`src/rtl/adder_pg_stage.sv`:
```
// adder_pg_stage: operand capture and generate/propagate precompute.
// Build option: ADDER_PG_SKID_EN adds a two-entry skid with registered in_ready.
module adder_pg_stage #(
  parameter int LEN_DATA = 32
) (
  input  logic                clk,
  input  logic                rst,
  input  logic                in_valid,
  output logic                in_ready,
  input  logic [LEN_DATA-1:0] op_a,
  input  logic [LEN_DATA-1:0] op_b,
  input  logic                op_sub,
  input  logic                cin,
  output logic                out_valid,
  input  logic                out_ready,
  output logic [LEN_DATA-1:0] generate_out,
  output logic [LEN_DATA-1:0] propogate_out,
  output logic [LEN_DATA-1:0] half_sum_out,
  output logic                cin_out
);

  typedef struct packed {
    logic [LEN_DATA-1:0] gen;
    logic [LEN_DATA-1:0] prop;
    logic [LEN_DATA-1:0] half;
    logic                cin;
  } pg_t;

  logic [LEN_DATA-1:0] b_eff;
  logic [LEN_DATA-1:0] g_raw;
  logic [LEN_DATA-1:0] p_raw;
  logic                c_eff;
  pg_t                 pg_d;
  pg_t                 main_q;
  logic                xfer_in;
  logic                xfer_out;

  // Invert B for subtract and fold the carry-in into bit 0.
  always_comb begin
    b_eff        = op_sub ? ~op_b : op_b;
    c_eff        = cin ^ op_sub;
    g_raw        = op_a & b_eff;
    p_raw        = op_a ^ b_eff;
    pg_d.gen     = g_raw;
    pg_d.gen[0]  = g_raw[0] | (p_raw[0] & c_eff);
    pg_d.prop    = p_raw;
    pg_d.prop[0] = 1'b0;
    pg_d.half    = p_raw;
    pg_d.cin     = c_eff;
  end

`ifdef ADDER_PG_SKID_EN

  typedef enum logic [1:0] {
    EMPTY,
    BUSY,
    FULL
  } state_t;

  state_t state_q;
  state_t state_d;
  pg_t    skid_q;
  logic   rdy_q;
  logic   load_main;
  logic   load_skid;
  logic   pop_skid;

  assign in_ready  = rdy_q;
  assign out_valid = (state_q != EMPTY);
  assign xfer_in   = in_valid & rdy_q;
  assign xfer_out  = out_valid & out_ready;

  // Occupancy state and the registered ready derived from it.
  always_ff @(posedge clk or posedge rst) begin
    if (rst) begin
      state_q <= EMPTY;
      rdy_q   <= 1'b1;
    end else begin
      state_q <= state_d;
      rdy_q   <= (state_d != FULL);
    end
  end

  // Next occupancy and which register loads this cycle.
  always_comb begin
    state_d   = state_q;
    load_main = 1'b0;
    load_skid = 1'b0;
    pop_skid  = 1'b0;
    unique case (state_q)
      EMPTY: begin
        if (xfer_in) begin
          state_d   = BUSY;
          load_main = 1'b1;
        end
      end
      BUSY: begin
        unique case (1'b1)
          xfer_in & ~xfer_out: begin
            state_d   = FULL;
            load_skid = 1'b1;
          end
          xfer_in & xfer_out: begin
            load_main = 1'b1;
          end
          ~xfer_in & xfer_out: begin
            state_d = EMPTY;
          end
          default: ;
        endcase
      end
      FULL: begin
        if (xfer_out) begin
          state_d  = BUSY;
          pop_skid = 1'b1;
        end
      end
      default: state_d = EMPTY;
    endcase
  end

  // Main and skid data registers; skid drains into main.
  always_ff @(posedge clk or posedge rst) begin
    if (rst) begin
      main_q <= '0;
      skid_q <= '0;
    end else begin
      if (load_main) begin
        main_q <= pg_d;
      end else if (pop_skid) begin
        main_q <= skid_q;
      end
      if (load_skid) begin
        skid_q <= pg_d;
      end
    end
  end

`else

  logic valid_q;

  assign out_valid = valid_q;
  assign in_ready  = ~valid_q | out_ready;
  assign xfer_in   = in_valid & in_ready;
  assign xfer_out  = valid_q & out_ready;

  // Single output register; a new beat replaces a draining one.
  always_ff @(posedge clk or posedge rst) begin
    if (rst) begin
      valid_q <= 1'b0;
      main_q  <= '0;
    end else if (xfer_in) begin
      valid_q <= 1'b1;
      main_q  <= pg_d;
    end else if (xfer_out) begin
      valid_q <= 1'b0;
    end
  end

`endif

  assign generate_out  = main_q.gen;
  assign propogate_out = main_q.prop;
  assign half_sum_out  = main_q.half;
  assign cin_out       = main_q.cin;

endmodule

```
`config.mk`:
```
export PLATFORM = ihp-sg13g2
export DESIGN_NAME = adder_pg_stage
export DESIGN_NICKNAME = d
export VERILOG_FILES = /design/src/rtl/adder_pg_stage.sv
export SDC_FILE = /design/constraint.sdc
export NUM_CORES = 1
export LEC_CHECK = 0
export BUFFER_PORTS_ARGS = -buffer_cell sg13g2_buf_2
export CORE_ASPECT_RATIO = 1.1
export CORE_MARGIN = 20
export CORE_UTILIZATION = 30
export DETAILED_ROUTE_END_ITERATION = 7
export PLACE_DENSITY_LB_ADDON = 0.05
export SLEW_MARGIN = 20
export SYNTH_ARGS = -nofsm -noshare
export SYNTH_HDL_FRONTEND = slang
export SYNTH_SLANG_ARGS = --single-unit
export TNS_END_PERCENT = 20
```
`constraint.sdc`:
```
create_clock -name clk -period 1.95 [get_ports clk]
set_input_delay 0.195 -clock clk [delete_from_list [all_inputs] [get_ports clk]]
set_output_delay 0.195 -clock clk [all_outputs]
set_load 0.005 [all_outputs]
```
==> run_results.csv, run 1 <==
group,metric,value,unit
floorplanning,dieHeight,192,µm
timing,drv_fanout,1,
route,dr.first_iter.drc_count,59,
critical_path,arrival,1.24,ns
critical_path,crit_required,2.11,ns
timing,timing.fmax,925,MHz
global_routing,first_global_vias,2912,
timing,min_period,1.08,ns
min_path,whs_endpoint,"generate_out[4]",
floorplanning,dieArea,0.0341,mm²
critical_path,cp_max_fo,8,
synth,ys.flop_type,"dfrbpq_1",
synth,synth_area_leaders,"dfrbpq_1 (52%), nand2_1 (11%), o21ai_1 (9.8%), xnor2_1 (7.6%), xor2_1 (7.4%)",
power,leakagePower,805,nW
power,p_sw,0.872,mW
min_path,hold_path_class,"in2reg",
route,drc,0,
critical_path,end_kind,"flip-flop",
global_routing,grtUsageTotal,0.0563,
synth,synth_warnings,1,
power,internal-power,3.65,mW
synth,yosysTopAreaCellShare,0.516,
timing,finalClockSkew,0.00986,ns
timing,fin_ws,0.868,ns
status,violations,"fanout limit",
power,swShare,0.193,
finish,fin_nets,598,
route,via_per_inst,4.91,
global_routing,grt_max_degree,17,
floorplanning,num_tap_cells,0,
place,dp_hpwl,11900,µm
clocking,clk_latency,0.30,ns
synth,yosys.cell_types.count,15,
timing,worst_slew_pin_slew,0.242,ns
status,outcome,"finished with violations",
synth,yosysSeqAreaShare,0.516,
power,p_comb_frac,0.131,
place,dp_slack,0.646,ns
clocking,cts_sinks,66,
clocking,clk_pin_slew,0.03,ns
power,worst_ir_drop_vdd,7.25,mV
route,drt-wirelength-per-cell,26.2,µm
floorplanning,io_pins,169,
synth,synth-seq-cells,66,
critical_path,crit_type,"reg2reg",
clocking,cts-buffers-inserted,17,
flow_run,max_cap_violations,0,
place,placed_area,0.00737,mm²
place,place.gp.congestion,0.562,
route,vias,2652,
synth,synth_commonest_cells,"nand2_1 (97), o21ai_1 (68), dfrbpq_1 (66)",
timing,hold_violations,0,
global_routing,grt_antenna_before_repair,0,
finish,fin_util,0.405,
synth,synth.most_common_cell,"nand2_1",
min_path,hold_depth,3,
clocking,cts.repair.resized,0,
synth,syn_area,0.00627,mm²
clocking,clockBufferDepth,2,
place,port-buffer-count,167,
timing,rsz0062_at_grt,"false",
global_routing,grt-ovfl-total,0,
floorplanning,fp-row-count,39,
power,p_seq_frac,0.481,
timing,setup_violations,0,
route,wirelength,14100,µm
clocking,holdBufCountCts,0,
finish,diodes,0,
finish,syn_to_final_growth,30.7,%
critical_path,crit_path_start_kind,"flip-flop",
timing,slew_viol_final,0,
route,postRouteAntennaNets,0,
timing,period_share,0.555,
global_routing,grt_pass1_wl,20700,µm
clocking,cts_max_level,4,
finish,layout-drive-gt1-share,0.348,
floorplanning,start_util,0.310,
power,powerDensity,552,mW/mm²
route,dr.pass1.iters,4,
critical_path,reg2reg_from,"out_valid",
synth,synth_fp_nets,424,
critical_path,r2r_end,"half_sum_out[25]",
min_path,min_from,"op_a[4]",
clocking,postCtsSetupRepairBufs,0,
power,clockPowerShare,0.387,
clocking,cts_root_buf,"buf_8",
clocking,cts_tree,"done",
timing,max_slew_margin,0.904,
finish,final_cell_area,0.00819,mm²
critical_path,reg2reg_depth,7,
floorplanning,fp.dieW,178,µm
synth,synth_top_area_cell,"dfrbpq_1",
synth,avgSynthCellArea,17.7,µm²
critical_path,rrSetupSlack,0.87,ns
floorplanning,core_region_area,0.0202,mm²
finish,fill_cells,1292,
synth,synthCells,354,
timing,fin_setup_tns,0,ns
worst max-delay path, stage by stage (launching register included):
cell and delay [ns]:
dfrbpq_1 0.19, nand2b_2 0.07, nand2_2 0.09, buf_1 0.13, buf_1 0.17, buf_1 0.18, nand2_1 0.08, o21ai_1 0.04
sequential cells by signal, indices dropped and copies added (netlist names):
name and flops:
cin_out 1, generate_out 32, half_sum_out 32, out_valid 1
placed cells by master, fill, tap and decap left out:
master and n:
a21oi_1 2, xor2_1 32, nand2b_2 1, nand2b_1 1, buf_1 36, buf_16 16, dfrbpq_1 66, buf_8 1
buf_2 168, buf_4 1, inv_1 16, tielo 1, o21ai_1 68, nand2_1 97, xnor2_1 33, nand2_2 1
worst max path at each step:
| stage | start | cells past startpoint | slack (ns) | endpoint |
|---|---|---|---|---|
| floorplan | rst | 1 | 0.39 | cin_out |
| global placement | op_sub | 6 | 0.68 | half_sum_out[26] |
| detailed placement | op_sub | 6 | 0.65 | half_sum_out[24] |
| CTS | out_valid | 7 | 0.82 | half_sum_out[22] |
| global route | out_valid | 7 | 0.70 | generate_out[25] |
| finish | out_valid | 7 | 0.87 | half_sum_out[25] |
per-stage QoR:
stage | cells | power, mW | hold WS, ns
finish | 540 | 4.52 | 0.0807
global route | 540 | 4.72 | 0.0543
CTS | 540 | 4.58 | 0.0640
detailed placement | 509 | 2.81 | 0.277
global placement | 509 | 2.80 | 0.273
floorplan | 354 | 2.50 | 0.270
power by group through the flow:
stage               clock, mW  combinational [mW]  sequential, mW
finish                   1.75               0.593            2.18
global route             1.86               0.666            2.20
CTS                      1.79               0.612            2.18
detailed placement          0               0.612            2.19
global placement            0               0.610            2.19
floorplan                   0               0.322            2.18
logic make-up after synthesis:
group           after synthesis  synth area share
other cells                   1           0.00116
simple gates                100             0.118
xor+xnor                     65             0.151
compound gates               70             0.101
flops                        66             0.516
buf+inv                      52             0.113
metal layers:
layer	track usage	routed length, µm	up-vias
Metal5	0	0	-
Metal4	0	33	0
Metal3	0.0914	6280	4
Metal2	0.139	7810	1133
Metal1	-	-	1515
cell type report:
| class | instances | area, µm² | area share |
|---|---|---|---|
| timing repair buffer | 205 | 1800 | 0.220 |
| clock buffer | 17 | 749 | 0.0915 |
| multi-input combinational | 235 | 2320 | 0.283 |
| sequential | 66 | 3230 | 0.395 |
| clock inverter | 14 | 76.2 | 0.00930 |
| inverter | 2 | 10.9 | 0.00133 |
| tie | 1 | 7.26 | 0.000886 |
Power figures use the tool's default switching activity.
==> inputs of run 2 (changes only) <==
==> constraint.sdc (replaced) <==
create_clock -name clk -period 1.02 [get_ports clk]
set_input_delay 0.102 -clock clk [delete_from_list [all_inputs] [get_ports clk]]
set_output_delay 0.102 -clock clk [all_outputs]
set_load 0.005 [all_outputs]
==> run_results.csv, run 2 (same netlist as run 1, synthesis figures left out) <==
group,metric,value,unit
finish,layout-drive-gt1-share,0.351,
floorplanning,start_util,0.310,
finish,final_cell_mix,"buf_2 (176), nand2_1 (97), o21ai_1 (68)",
place,dp_hpwl,11800,µm
clocking,cts_max_level,4,
critical_path,crit_required,1.19,ns
status,outcome,"finished with violations",
timing,fin_setup_tns,0,ns
min_path,hold_depth,3,
min_path,min_from,"op_a[16]",
finish,regArea,0.00323,mm²
timing,max_slew_margin,0.910,
critical_path,end_kind,"flip-flop",
power,worst_ir_drop_vdd,18.2,mV
timing,timing.fmax,1100,MHz
min_path,whs_endpoint,"generate_out[16]",
floorplanning,fp.dieW,178,µm
clocking,cts-buffers-inserted,17,
place,port-buffer-count,167,
flow_run,max_cap_violations,0,
global_routing,grtUsageTotal,0.0584,
place,place.gp.congestion,0.547,
clocking,cts.repair.resized,0,
timing,worst_slew_pin_slew,0.227,ns
critical_path,rrSetupSlack,0.11,ns
status,violations,"fanout limit",
critical_path,r2r_end,"half_sum_out[1]",
timing,hold_violations,0,
floorplanning,fp-row-count,39,
finish,diodes,0,
critical_path,crit_type,"reg2reg",
route,drc,0,
clocking,holdBufCountCts,31,
finish,syn_to_final_growth,41.0,%
global_routing,first_global_vias,3105,
power,powerDensity,991,mW/mm²
clocking,clockBufferDepth,2,
clocking,cts_tree,"done",
finish,fill_cells,1272,
timing,drv_fanout,1,
power,leakagePower,776,nW
floorplanning,dieArea,0.0341,mm²
finish,multi_input_area,0.00232,mm²
route,drt-wirelength-per-cell,25.4,µm
timing,holdWs,0.0188,ns
critical_path,reg2reg_depth,6,
min_path,hold_path_class,"in2reg",
clocking,clk_pin_slew,0.03,ns
clocking,clk_latency,0.30,ns
timing,setup_violations,0,
timing,rsz0062_at_grt,"false",
route,dr.pass1.iters,4,
timing,period_share,0.890,
route,wirelength,14600,µm
timing,slew_viol_final,0,
global_routing,grt_pass1_wl,21500,µm
global_routing,grt_antenna_before_repair,0,
floorplanning,core_region_area,0.0202,mm²
route,vias,2802,
critical_path,cp_max_fo,7,
clocking,cts_sinks,66,
critical_path,reg2reg_from,"out_valid",
route,dr.first_iter.drc_count,74,
floorplanning,num_tap_cells,0,
floorplanning,io_pins,169,
clocking,cts_root_buf,"buf_8",
finish,final_common_cell,"buf_2",
global_routing,grt_max_degree,17,
power,p_total,8.76,mW
critical_path,crit_path_start_kind,"flip-flop",
global_routing,grt-ovfl-total,0,
timing,min_period,0.908,ns
timing,finalClockSkew,0.00652,ns
route,via_per_inst,4.87,
floorplanning,dieHeight,192,µm
clocking,postCtsSetupRepairBufs,0,
critical_path,arrival,1.07,ns
route,postRouteAntennaNets,0,
finish,fin_nets,633,
run 2: worst max-delay path by stage:
stage                         start          endpoint  slack, ns  depth (start not counted)
final                     out_valid   half_sum_out[1]       0.11                          6
after detailed placement  out_ready   half_sum_out[1]       0.07                          7
after global routing      out_valid   half_sum_out[1]       0.02                          6
after floorplan                 rst           cin_out       0.14                          1
after CTS                 out_valid   half_sum_out[1]       0.09                          6
after global placement       op_sub  half_sum_out[19]       0.12                          6
run 2: layout make-up:
cell class / instances / area share
Multi-Input combinational cell: 235 / 0.262
Clock inverter: 14 / 0.00862
Sequential cell: 66 / 0.366
Tie cell: 1 / 0.000821
Clock buffer: 17 / 0.0848
Inverter: 2 / 0.00144
Timing Repair Buffer: 240 / 0.276
run 2: where the power goes:
group / total (mW) / internal, mW / switching (mW)
Sequential: 4.16 / 4.00 / 0.163
Clock: 3.36 / 2.38 / 0.977
Combinational: 1.24 / 0.681 / 0.555
run 2: worst max-delay path, stage by stage (launching register included):
cell and delay [ns]:
dfrbpq_1 0.19, nand2b_2 0.07, nand2_2 0.09, buf_1 0.14
buf_1 0.17, nand2_1 0.09, o21ai_1 0.05
run 2: stage by stage:
| step | cells | area, µm² | utilization | worst slack, ns |
|---|---|---|---|---|
| finish | 575 | 8840 | 0.437 | 0.112 |
| global route | 575 | 8840 | 0.437 | 0.0205 |
| CTS | 575 | 8840 | 0.437 | 0.0857 |
| detailed placement | 513 | 7500 | 0.371 | 0.0735 |
| global placement | 513 | 7500 | 0.371 | 0.121 |
| floorplan | 354 | 6270 | - | 0.139 |
run 2: metal layers:
layer | vias up | wire length (µm) | track usage
Metal1 | 1587 | - | -
Metal4 | 0 | 15 | 0
Metal5 | - | 0 | 0
Metal3 | 6 | 6780 | 0.0974
Metal2 | 1209 | 7820 | 0.141
==> inputs of run 3 (changes only) <==
--- a/config.mk
+++ b/config.mk
@@ -8,7 +8,7 @@
 export BUFFER_PORTS_ARGS = -buffer_cell sg13g2_buf_2
 export CORE_ASPECT_RATIO = 1.1
 export CORE_MARGIN = 20
-export CORE_UTILIZATION = 30
+export CORE_UTILIZATION = 40
 export DETAILED_ROUTE_END_ITERATION = 7
 export PLACE_DENSITY_LB_ADDON = 0.05
 export SLEW_MARGIN = 20
==> run_results.csv, run 3 (same netlist as run 1, synthesis figures left out) <==
group,metric,value,unit
finish,diodes,0,
floorplanning,dieArea,0.0273,mm²
critical_path,r2r_end,"generate_out[1]",
route,postRouteAntennaNets,0,
timing,slew_viol_final,0,
global_routing,grtUsageTotal,0.0694,
power,clockPowerShare,0.268,
critical_path,reg2reg_from,"out_valid",
critical_path,cp_max_fo,8,
power,p_seq_frac,0.563,
timing,hold_violations,0,
finish,final_cell_mix,"buf_2 (177), nand2_1 (97), o21ai_1 (68)",
route,via_per_inst,4.80,
timing,period_share,0.886,
timing,drv_fanout,1,
critical_path,crit_path_start_kind,"flip-flop",
route,dr.pass1.iters,4,
floorplanning,fp-row-count,34,
critical_path,arrival,1.11,ns
timing,fin_setup_tns,0,ns
flow_run,max_cap_violations,0,
finish,layout-drive-gt1-share,0.351,
route,drc,0,
finish,stdcell_count,581,
power,swShare,0.199,
floorplanning,io_pins,169,
timing,timing.fmax,1110,MHz
power,leakagePower,484,nW
place,dpl.cell_count,516,
timing,max_slew_margin,0.909,
clocking,holdBufCountCts,34,
route,dr.first_iter.drc_count,59,
timing,min_period,0.904,ns
clocking,clockBufferDepth,2,
floorplanning,num_tap_cells,0,
min_path,hold_path_class,"in2reg",
finish,regArea,0.00323,mm²
global_routing,first_global_vias,3005,
global_routing,grt-ovfl-total,0,
clocking,cts_root_buf,"buf_4",
route,wirelength,13900,µm
place,place.gp.congestion,0.591,
clocking,cts_max_level,4,
timing,finalClockSkew,0.00269,ns
route,vias,2786,
floorplanning,core_region_area,0.0153,mm²
power,internal-power,5.91,mW
timing,rsz0062_at_grt,"false",
power,p_comb_frac,0.169,
timing,setup_violations,0,
global_routing,grt_pass1_wl,20500,µm
power,powerDensity,862,mW/mm²
critical_path,crit_required,1.23,ns
finish,syn_to_final_growth,36.4,%
critical_path,cp-endpoint,"generate_out[1]",
critical_path,rrSetupSlack,0.12,ns
clocking,cts-buffers-inserted,17,
route,drt-wirelength-per-cell,23.8,µm
critical_path,critical_path.startpoint,"out_valid",
finish,multi_input_area,0.00232,mm²
power,worst_ir_drop_vdd,14.3,mV
place,port-buffer-count,167,
status,violations,"fanout limit",
global_routing,grt_antenna_before_repair,0,
clocking,cts.repair.resized,0,
clocking,postCtsSetupRepairBufs,0,
finish,fin_nets,639,
finish,fill_cells,863,
global_routing,grt_max_degree,17,
timing,worst_slew_pin_slew,0.228,ns
floorplanning,start_util,0.410,
critical_path,crit_type,"reg2reg",
critical_path,reg2reg_depth,6,
clocking,clk_latency,0.33,ns
critical_path,end_kind,"flip-flop",
floorplanning,fp.dieW,159,µm
clocking,cts_tree,"done",
min_path,min_from,"op_b[15]",
clocking,clk_pin_slew,0.03,ns
clocking,cts_sinks,66,
status,outcome,"finished with violations",
finish,final_common_cell,"buf_2",
place,dp_hpwl,11100,µm
floorplanning,dieHeight,171,µm
power,p_sw,1.46,mW
==> run 3: cell count changes in the layout (fill, tap and decap cells not counted) <==
cell / delta
buf_1: +1
buf_8: +14
buf_16: -16
dlygate4sd3_1: +3
buf_4: +3
buf_2: +1
==> run 3: cell type report <==
cell class / count / area share
tie: 1 / 0.000849
clock inverter: 14 / 0.00891
sequential: 66 / 0.378
clock buffer: 17 / 0.0458
inverter: 2 / 0.00149
timing repair buffer: 246 / 0.294
multi-input combinational: 235 / 0.271
==> run 3: power groups by stage <==
stage	registers, mW	logic (mW)	clock network (mW)
2_1_floorplan	4.16	0.615	0
3_3_place_gp	4.18	1.18	0
3_5_place_dp	4.19	1.19	0
4_1_cts	4.16	1.27	2.02
5_1_grt	4.19	1.39	2.15
6_report	4.15	1.24	1.97
==> run 3: per-layer routing <==
layer / vias up / routed length (µm) / global-route usage
Metal5: - / 0 / 0
Metal3: 8 / 6050 / 0.108
Metal4: 0 / 37 / 0
Metal2: 1183 / 7770 / 0.179
Metal1: 1595 / - / -
==> run 3: stage by stage <==
stage | hold WS, ns | power (mW) | utilization | worst slack (ns) | area [µm²]
6_report | 0.0286 | 7.37 | 0.559 | 0.116 | 8550
5_1_grt | 0.0137 | 7.72 | 0.559 | 0.0130 | 8550
4_1_cts | 0.0151 | 7.46 | 0.559 | 0.0969 | 8550
3_5_place_dp | 0.275 | 5.38 | 0.492 | 0.0860 | 7530
3_3_place_gp | 0.272 | 5.36 | 0.492 | 0.102 | 7530
2_1_floorplan | 0.199 | 4.77 | - | 0.139 | 6270
==> run 3: critical path, cell delays in order, from the launching register on <==
cell and delay, ns:
dfrbpq_1 0.19, nand2b_2 0.07, nand2_2 0.12, buf_2 0.17, buf_1 0.13, nand2_1 0.07
o21ai_1 0.04
==> run 3: worst min path at each step <==
stage                       endpoint  slack, ns  depth (start not counted)
global placement    generate_out[14]       0.27                          2
finish              generate_out[15]       0.03                          4
floorplan                  out_valid       0.20                          1
detailed placement  generate_out[19]       0.28                          2
global route        generate_out[14]       0.01                          4
CTS                 generate_out[22]       0.02                          4
